`src/rtl/lsu_mem_stage.sv`:
```
// lsu_mem_stage: load/store stage sitting behind the ALU.
// Takes ALUResult as the effective byte address and performs LW/LBU/SW/SB
// over a ready-handshake data bus, stalling the core while an access is open.
//
// Ports:
//   clk, rst            clock, async active-high reset
//   ALUResult           effective byte address
//   WriteData           store data (rs2)
//   MemRead, MemWrite   load / store request, held by the core while stalled
//   ByteAccess          1 = byte access, 0 = word access
//   ReadData            registered, zero-extended load result
//   Done                one-cycle completion pulse
//   Stall               combinational pipeline freeze
//   MisalignErr         one-cycle error pulse, coincident with Done
//   bus_req/we/addr/wdata/be   registered bus request fields
//   bus_ready, bus_rdata       bus response
//
// state | meaning
// IDLE  | waiting for a request; accepts or rejects it on the next edge
// BUSY  | bus_req asserted, waiting for bus_ready
// DONE  | Done pulse; request inputs ignored, back to IDLE next cycle
module lsu_mem_stage #(
  parameter int DATA_WIDTH = 32,
  parameter int ADDR_WIDTH = 32
) (
  input  logic                  clk,
  input  logic                  rst,
  input  logic [DATA_WIDTH-1:0] ALUResult,
  input  logic [DATA_WIDTH-1:0] WriteData,
  input  logic                  MemRead,
  input  logic                  MemWrite,
  input  logic                  ByteAccess,
  output logic [DATA_WIDTH-1:0] ReadData,
  output logic                  Done,
  output logic                  Stall,
  output logic                  MisalignErr,
  output logic                  bus_req,
  output logic                  bus_we,
  output logic [ADDR_WIDTH-1:0] bus_addr,
  output logic [31:0]           bus_wdata,
  output logic [3:0]            bus_be,
  input  logic                  bus_ready,
  input  logic [31:0]           bus_rdata
);

  typedef enum logic [1:0] {IDLE, BUSY, DONE} state_t;

  state_t     state, state_nxt;
  logic       req;
  logic       err;
  logic       accept;
  logic       finish;
  logic [1:0] off_q;
  logic       byte_q;

  assign req = MemRead | MemWrite;
  assign err = (!ByteAccess && (ALUResult[1:0] != 2'b00)) || (MemRead && MemWrite);

  // Stall must not leak out while reset is holding the stage.
  assign Stall = !rst && (((state == IDLE) && req) || (state == BUSY));

  always_comb begin
    state_nxt = state;
    accept    = 1'b0;
    finish    = 1'b0;
    case (state)
      IDLE: begin
        if (req) begin
          if (err) begin
            state_nxt = DONE;
          end else begin
            state_nxt = BUSY;
            accept    = 1'b1;
          end
        end
      end
      BUSY: begin
        if (bus_ready) begin
          state_nxt = DONE;
          finish    = 1'b1;
        end
      end
      DONE:    state_nxt = IDLE;
      default: state_nxt = IDLE;
    endcase
  end

  always_ff @(posedge clk or posedge rst) begin
    if (rst) begin
      state       <= IDLE;
      bus_req     <= 1'b0;
      bus_we      <= 1'b0;
      bus_addr    <= '0;
      bus_wdata   <= '0;
      bus_be      <= '0;
      ReadData    <= '0;
      Done        <= 1'b0;
      MisalignErr <= 1'b0;
      off_q       <= '0;
      byte_q      <= 1'b0;
    end else begin
      state       <= state_nxt;
      bus_req     <= (state_nxt == BUSY);
      Done        <= (state_nxt == DONE);
      // Only the rejected-request path reaches DONE straight from IDLE.
      MisalignErr <= (state == IDLE) && req && err;
      if (accept) begin
        bus_addr  <= {ALUResult[ADDR_WIDTH-1:2], 2'b00};
        bus_we    <= MemWrite;
        off_q     <= ALUResult[1:0];
        byte_q    <= ByteAccess;
        bus_be    <= ByteAccess ? (4'b0001 << ALUResult[1:0]) : 4'hF;
        bus_wdata <= ByteAccess ? {4{WriteData[7:0]}} : WriteData;
      end
      if (finish && !bus_we) begin
        ReadData <= byte_q ? {24'b0, bus_rdata[{off_q, 3'b000} +: 8]} : bus_rdata;
      end
    end
  end

endmodule

```
`config.mk`:
```
export PLATFORM = asap7
export DESIGN_NAME = lsu_mem_stage
export DESIGN_NICKNAME = d
export VERILOG_FILES = /design/src/rtl/lsu_mem_stage.sv
export SDC_FILE = /design/constraint.sdc
export NUM_CORES = 1
export LEC_CHECK = 0
export BUFFER_PORTS_ARGS = -buffer_cell BUFx3_ASAP7_75t_R
export CAP_MARGIN = 30
export CELL_PAD_IN_SITES_DETAIL_PLACEMENT = 0
export CELL_PAD_IN_SITES_GLOBAL_PLACEMENT = 1
export CORE_MARGIN = 0.75
export CORE_UTILIZATION = 40
export CORNER = TC
export DETAILED_ROUTE_END_ITERATION = 8
export HOLD_SLACK_MARGIN = 15.0
export PLACE_DENSITY_LB_ADDON = 0.1
export SKIP_CTS_REPAIR_TIMING = 1
export SLEW_MARGIN = 30
export SYNTH_ARGS = -nofsm -noshare
export SYNTH_HDL_FRONTEND = slang
export SYNTH_SLANG_ARGS = --single-unit
export TNS_END_PERCENT = 20
```
`constraint.sdc`:
```
# times in ps, capacitances in fF
create_clock -name clk -period 630 [get_ports clk]
set_input_delay 63 -clock clk [delete_from_list [all_inputs] [get_ports clk]]
set_output_delay 63 -clock clk [all_outputs]
set_load 2 [all_outputs]
```
Word level (Yosys, flattened, before mapping)
Index checks and enable logic that the tools add are counted.
Storage, ports and cells
  bits in registers: 107
Cells by class
  equality and inequality tests: 3
  shift operators: 2
  muxes and demuxes: 12
  bitwise operators: 1
  reduce and logical (&&, ||, !) cells: 13
Operators with widths (number)
  32-bit two-way mux: 2
  32-bit by 6-bit variable part select with 8-bit output: 1
  1-bit logical AND: 6
  2-bit two-way mux: 3
  1-bit two-way mux: 5
  2-bit by 1-bit equality test with 1-bit output (second input constant): 2
  4-bit two-way mux: 1
  2-bit case mux with 2 select lines: 1
  1-bit by 2-bit << shifter with 4-bit output (first input constant): 1
  1-bit logical NOT: 3
  2-bit equality test (second input constant): 1
  2-bit logical NOT: 1
  1-bit logical OR: 2
  2-bit nonzero test: 1
  1-bit OR: 1

Depth between registers and ports, before layout
Gate-level depths: netlist of the first run.
  word-level depth: 7
  depth in mapped cells: 6

Worst setup path after synthesis of the first run
OpenSTA, ideal clock, no wires.
  path kind: input to output
  from: input rst
  to: output Stall
  arrival time: 462.8 ps
  path slack: 104.2 ps
  stages: 2
  path buffers: 0
  path through: INVx1 > AND3x1
Between the ends
  cells in the longest elaborated chain, start to end: 2
RTL lines
  from (decl): RTL line 27  | input logic rst,
  1-bit logical NOT (no source line)
  1-bit logical AND: RTL line 60  | assign Stall = !rst && (((state == IDLE) && req) || (state == BUSY));
  to (decl): RTL line 35  | output logic Stall,
No other way between the ends.

==> results of run 1 <==
[worst max-delay path, cell delays in order (launching register included)]
cell,delay (ps)
DFFASRHQNx1,79
OA211x2,57
OA211x2,69
BUFx12f,36
BUFx12,33
OA211x2,41
AOI21x1,13
[how the worst max path moves through the flow]
stage               slack (ps)       start  depth (start not counted)            end
floorplan                  104         rst                          2          Stall
global placement           251        Done                          4  bus_wdata[11]
detailed placement         270  ByteAccess                          5   bus_addr[25]
CTS                        278        Done                          6  bus_wdata[10]
global route               264        Done                          6  bus_wdata[10]
finish                     276        Done                          6  bus_wdata[11]
[metrics by stage]
step / setup slack, ps / hold slack [ps]
global placement: 251 / 56.9
detailed placement: 270 / 57.2
global route: 264 / 15.9
CTS: 278 / 9.12
finish: 276 / 19.1
floorplan: 104 / 55.2
[state kept, by name, summed over array words and instances, names as in the netlist]
signal       count
byte_q           1
bus_we           1
state            1
bus_be           4
bus_addr        30
off_q            2
bus_wdata       32
MisalignErr      1
ReadData        32
Done             1
[cell families (layout without fill, tap and decap cells)]
group                  after synthesis  after routing  share of synthesized area (%)
AOI/OAI and AO/OA                  160            160                           23.0
buffers and inverters              183            422                           12.3
DFF                                105            105                           52.2
other                                2            107                          0.115
and+or+nand+nor                    107            107                           12.3
[per-layer routing]
layer	GRT usage, %	vias up	wire [microns]
M5	4.33	0	97
M1	-	2315	-
M3	16.8	396	823
M7	0	-	0
M2	22.7	3236	712
M6	0	0	0
M4	3.11	126	190
[layout by cell type (no fill, tap or decap), types with 8 or more instances in the layout]
master	instances
BUFx2	47
AOI21x1	36
OA211x2	45
OR2x2	40
BUFx4	9
DFFASRHQNx1	105
INVx1	147
AOI22x1	8
TIEHIx1	105
AND3x1	25
OR3x1	9
AO21x1	24
NAND2x1	28
OA21x2	44
BUFx3	208
[area by class of cell]
cell class / instances / area, sq um
sequential: 105 / 39.8
clock inverter: 3 / 0.481
tap: 100 / 2.92
timing repair buffer: 258 / 22.6
fill: 1063 / 80.5
multi-input combinational: 267 / 26.9
inverter: 148 / 6.50
clock buffer: 13 / 1.41
tie: 107 / 4.68
[power by group]
| part | switching [W] | internal (W) |
|---|---|---|
| logic | 0.000232 | 0.000262 |
| registers | 0.0000436 | 0.000313 |
| clock network | 0.0000649 | 0.0000422 |
==> metrics.cfg, run 1 <==
[run_status]
outcome=completed

[layout]
utilization_pct=56.7
drive_gt1_share_pct=45.1
n_antenna_cell=0
area_growth_pct=38.2
fin_nets=998
design_area_sq_um=105
finalNonFillerCells=1001

[placement]
io_buffers=204
place_area_sq_um=99.7
place_inst=938
dp_hpwl_mm=1.33
gp_congestion=0.552

[clock_tree]
cts_tree=built
clk_latency_ps=67
cts_buffer_depth=2
clock_sinks=105
htree_num_levels=3
path_clk_slew_ps=30
numCtsBuffers=9
root_buffer=BUFx4

[power]
p_leak_nw=78.9
finalPower_w=0.000958
ir_worst_vdd_v=0.00202
power_density_nw_per_um2=9090

[logic_synthesis]
seq_area_frac_synth_pct=52.2
synth_commonest_cells=148 x INVx1, 105 x DFFASRHQNx1, 45 x OA211x2
synth_top_area_share_pct=52.2
postSynthAreaPerCell_sq_um=0.137
yosysTopAreaCell=DFFASRHQNx1
synth_cell_types=21
async_reset_ff_share_pct=100
synth_cells=557
synth_area_leaders=DFFASRHQNx1 52%, INVx1 8.5%, OA211x2 6.9%
syn_area_sq_um=76.2
ys.flop_type=DFFASRHQNx1
synth_most_common_cell=INVx1
ys_ff_latch=105
synth_warnings=1

[floorplan]
rows=50
core_area_sq_um=186
fp.dieH_microns=15.3
initial_core_util_pct=41.0
die_area_sq_um=234
ios=207
die_w_microns=15.3

[setup_path]
crit_type=flip-flop to flip-flop
worstReg2RegStart=Done
crit_path_end_kind=flip-flop
cp.arrival_ps=402
timing.rr.end=bus_wdata[11]
worstPathRequired_ps=678
critPathLaunchType=flip-flop
reg2reg_slack_ps=276
r2r_cells=6
crit_fanout=29

[routing]
drt_iter0_drc=135
firstDrtPassIters=4
via_per_inst=6.07
drcViolationCount=0
drt-total-wl_mm=1.82
drtAntennaViolNets=0
wl_per_cell_microns=1.82
vias=6073

[timing]
fmax_ghz=2.82
fin_worst_skew_ps=5.19
relSlewSlack_pct=39.2
rsz0062_at_grt=false
hold_violations=0
worst_pin_slew_ps=195
final.min_clock_period_ps=354
timing.final.crit_share_pct=56.3
finalSetupTns_ps=0
setup_viol=0
slew_violations=0

[hold_path]
min_path_cells=3
min_to=ReadData[6]
hold_class=primary input to flip-flop
min_from=bus_rdata[6]

[global_route]
grt_pass1_vias=5725
grt_max_degree=64
track_usage_pct=9.42
grt_overflow_total=0
grt_first_pass_wirelength_mm=2.77

[flow_run]
cap_violations=0

(Power assumes the default switching activity.)
==> inputs of run 2 (changes only) <==
--- a/config.mk
+++ b/config.mk
@@ -5,12 +5,13 @@
 export SDC_FILE = /design/constraint.sdc
 export NUM_CORES = 1
 export LEC_CHECK = 0
+export ABC_AREA = 1
 export BUFFER_PORTS_ARGS = -buffer_cell BUFx3_ASAP7_75t_R
 export CAP_MARGIN = 30
 export CELL_PAD_IN_SITES_DETAIL_PLACEMENT = 0
 export CELL_PAD_IN_SITES_GLOBAL_PLACEMENT = 1
 export CORE_MARGIN = 0.75
-export CORE_UTILIZATION = 40
+export CORE_UTILIZATION = 42
 export CORNER = TC
 export DETAILED_ROUTE_END_ITERATION = 8
 export HOLD_SLACK_MARGIN = 15.0
==> constraint.sdc (replaced) <==
# times in ps, capacitances in fF
create_clock -name clk -period 330 [get_ports clk]
set_input_delay 33 -clock clk [delete_from_list [all_inputs] [get_ports clk]]
set_output_delay 33 -clock clk [all_outputs]
set_load 2 [all_outputs]
==> run 2 against run 1 <==
The flow now finishes with violations (hold timing). Via count up 24%. Flip-flop and latch count is the same. Fmax is 13% higher. Synthesized cell count is 22% higher. Sequential power increased by 91%. Global-route usage increased by 0.29 points. Critical path type unchanged.
==> metrics.cfg, run 2 <==
[logic_synthesis]
seq_area_frac_synth_pct=43.5
synth_top_area_share_pct=43.5
synth_warnings=1
ys.flop_type=DFFASRHQNx1
synth_cell_types=20
synth_most_common_cell=OAI21x1
synth_commonest_cells=174 x OAI21x1, 152 x INVx1, 105 x DFFASRHQNx1
ys_ff_latch=105
yosysTopAreaCell=DFFASRHQNx1
postSynthAreaPerCell_sq_um=0.135
synth_cells=677
synth_area_leaders=DFFASRHQNx1 44%, OAI21x1 22%, NAND2x1 7.6%
syn_area_sq_um=91.5
async_reset_ff_share_pct=100

[setup_path]
cp.arrival_ps=359
reg2reg_slack_ps=16
worstPathRequired_ps=376
critPathLaunchType=flip-flop
worstReg2RegStart=state[0]
critPathTopFamily=flip-flops
critPathBufInv=2
max_stage_delay_ps=78
timing.rr.end=bus_addr[21]
cp_slowest_cell=DFFASRHQNx1
crit_type=flip-flop to flip-flop
crit_path_end_kind=flip-flop
crit_fanout=52
r2r_cells=6
critical_path.cell_chain=NAND2x1 > NOR2x1 > INVx3 > OR2x2 > BUFx6f > OAI21x1

[layout]
layout_common_cells=219 x BUFx2, 210 x BUFx3, 174 x OAI21x1, 151 x INVx1
fin_nets=1283
final_common_cell=BUFx2
design_area_sq_um=132
n_antenna_cell=0
utilization_pct=61.2
reg_top3=ReadData x32, bus_wdata x32, bus_addr x30
drive_gt1_share_pct=44.9
area_growth_pct=43.8

[placement]
place_area_sq_um=114
dpl_worst_slack_ps=47.2
dp_hpwl_mm=1.54
io_buffers=204
gp_congestion=0.568

[global_route]
grt_pass1_vias=6777
track_usage_pct=9.71
grt_first_pass_wirelength_mm=3.28
grt_overflow_total=0
grt_max_degree=79

[timing]
fin_worst_skew_ps=3.75
setup_slack_ps=16.5
whs_ps=-5.10
setup_viol=0
finalSetupTns_ps=0
slew_violations=0
timing.final.crit_share_pct=95.0
final.min_clock_period_ps=314
hold_violations=10
worst_pin_slew_ps=201
rsz0062_at_grt=false
fmax_ghz=3.19
relSlewSlack_pct=37.3

[power]
power_density_nw_per_um2=16900
ir_worst_vdd_v=0.00673
p_leak_nw=93.5
finalPower_w=0.00223
netSwitchingPower_w=0.000982
clkPwrFrac_pct=9.5
p_sw_share_pct=44.1
p_int_w=0.00124
p_seq_share_pct=30.6
p_comb_share_pct=59.9

[routing]
drt_iter0_drc=112
wl_per_cell_microns=1.68
drcViolationCount=0
vias=7548
drtAntennaViolNets=0
drt-total-wl_mm=2.18
firstDrtPassIters=4
via_per_inst=5.83

[clock_tree]
path_clk_slew_ps=29
htree_num_levels=3
clock_sinks=105
root_buffer=BUFx4
numCtsBuffers=9
clk_latency_ps=66
cts_tree=built
cts_buffer_depth=2

[floorplan]
fp.dieH_microns=16.3
die_w_microns=16.3
initial_core_util_pct=42.6
rows=54
ios=207
core_area_sq_um=215
die_area_sq_um=264

[hold_path]
min_from=WriteData[24]
min_to=bus_wdata[24]
hold_class=primary input to flip-flop
min_path_cells=4

[run_status]
violations=hold timing
outcome=finished, violations left

[flow_run]
cap_violations=0

==> run 2: how the worst max path moves through the flow <==
stage | startpoint | to | cells after the start
finish | state[0] | bus_addr[21] | 6
global route | state[0] | bus_wdata[11] | 6
CTS | state[0] | bus_wdata[1] | 6
detailed placement | state[0] | bus_wdata[1] | 6
global placement | state[0] | bus_wdata[6] | 6
floorplan | rst | Stall | 2
==> run 2: power groups by stage <==
stage,sequential (W),clock [W],combinational (W)
floorplan,0.000685,0,0.000932
global placement,0.000693,0,0.00127
detailed placement,0.000696,0,0.00129
CTS,0.000683,0.000214,0.00129
global route,0.000691,0.000225,0.00141
finish,0.000682,0.000212,0.00133
==> run 2: area by class of cell <==
cell class,instances,area [sq um]
Clock buffer,13,1.44
Clock inverter,3,0.277
Fill cell,1227,83.4
Inverter,175,8.06
Multi-Input combinational cell,350,38.7
Sequential cell,105,39.8
Tap cell,108,3.15
Tie cell,107,4.68
Timing Repair Buffer,433,35.4
==> run 2: worst register-to-register path, stage by stage (launching register included) <==
cell	delay, ps
DFFASRHQNx1	78
NAND2x1	16
NOR2x1	28
INVx3	31
OR2x2	35
BUFx6f	34
OAI21x1	73
==> run 2: cell families after synthesis <==
kind of cell           count (synthesis)  synth area share [%]
and+or+nand+nor                      123                  13.9
other                                  2                0.0956
DFF                                  105                  43.5
buffers and inverters                220                  14.1
AOI/OAI and AO/OA                    227                  28.5
==> run 2: routing by layer <==
layer / vias to the layer above / global-route usage [%] / wire (microns)
M6: 0 / 0 / 1
M7: - / 0 / 0
M5: 4 / 3.71 / 107
M4: 127 / 3.15 / 193
M3: 449 / 19.5 / 1090
M2: 4019 / 21.4 / 788
M1: 2949 / - / -
==> run 2: through the flow <==
step	std cells	hold WS, ps
final	1294	-5.10
after global placement	1061	47.2
after CTS	1077	-30.2
after global routing	1294	-7.08
after detailed placement	1061	47.8
after floorplan	782	29.4
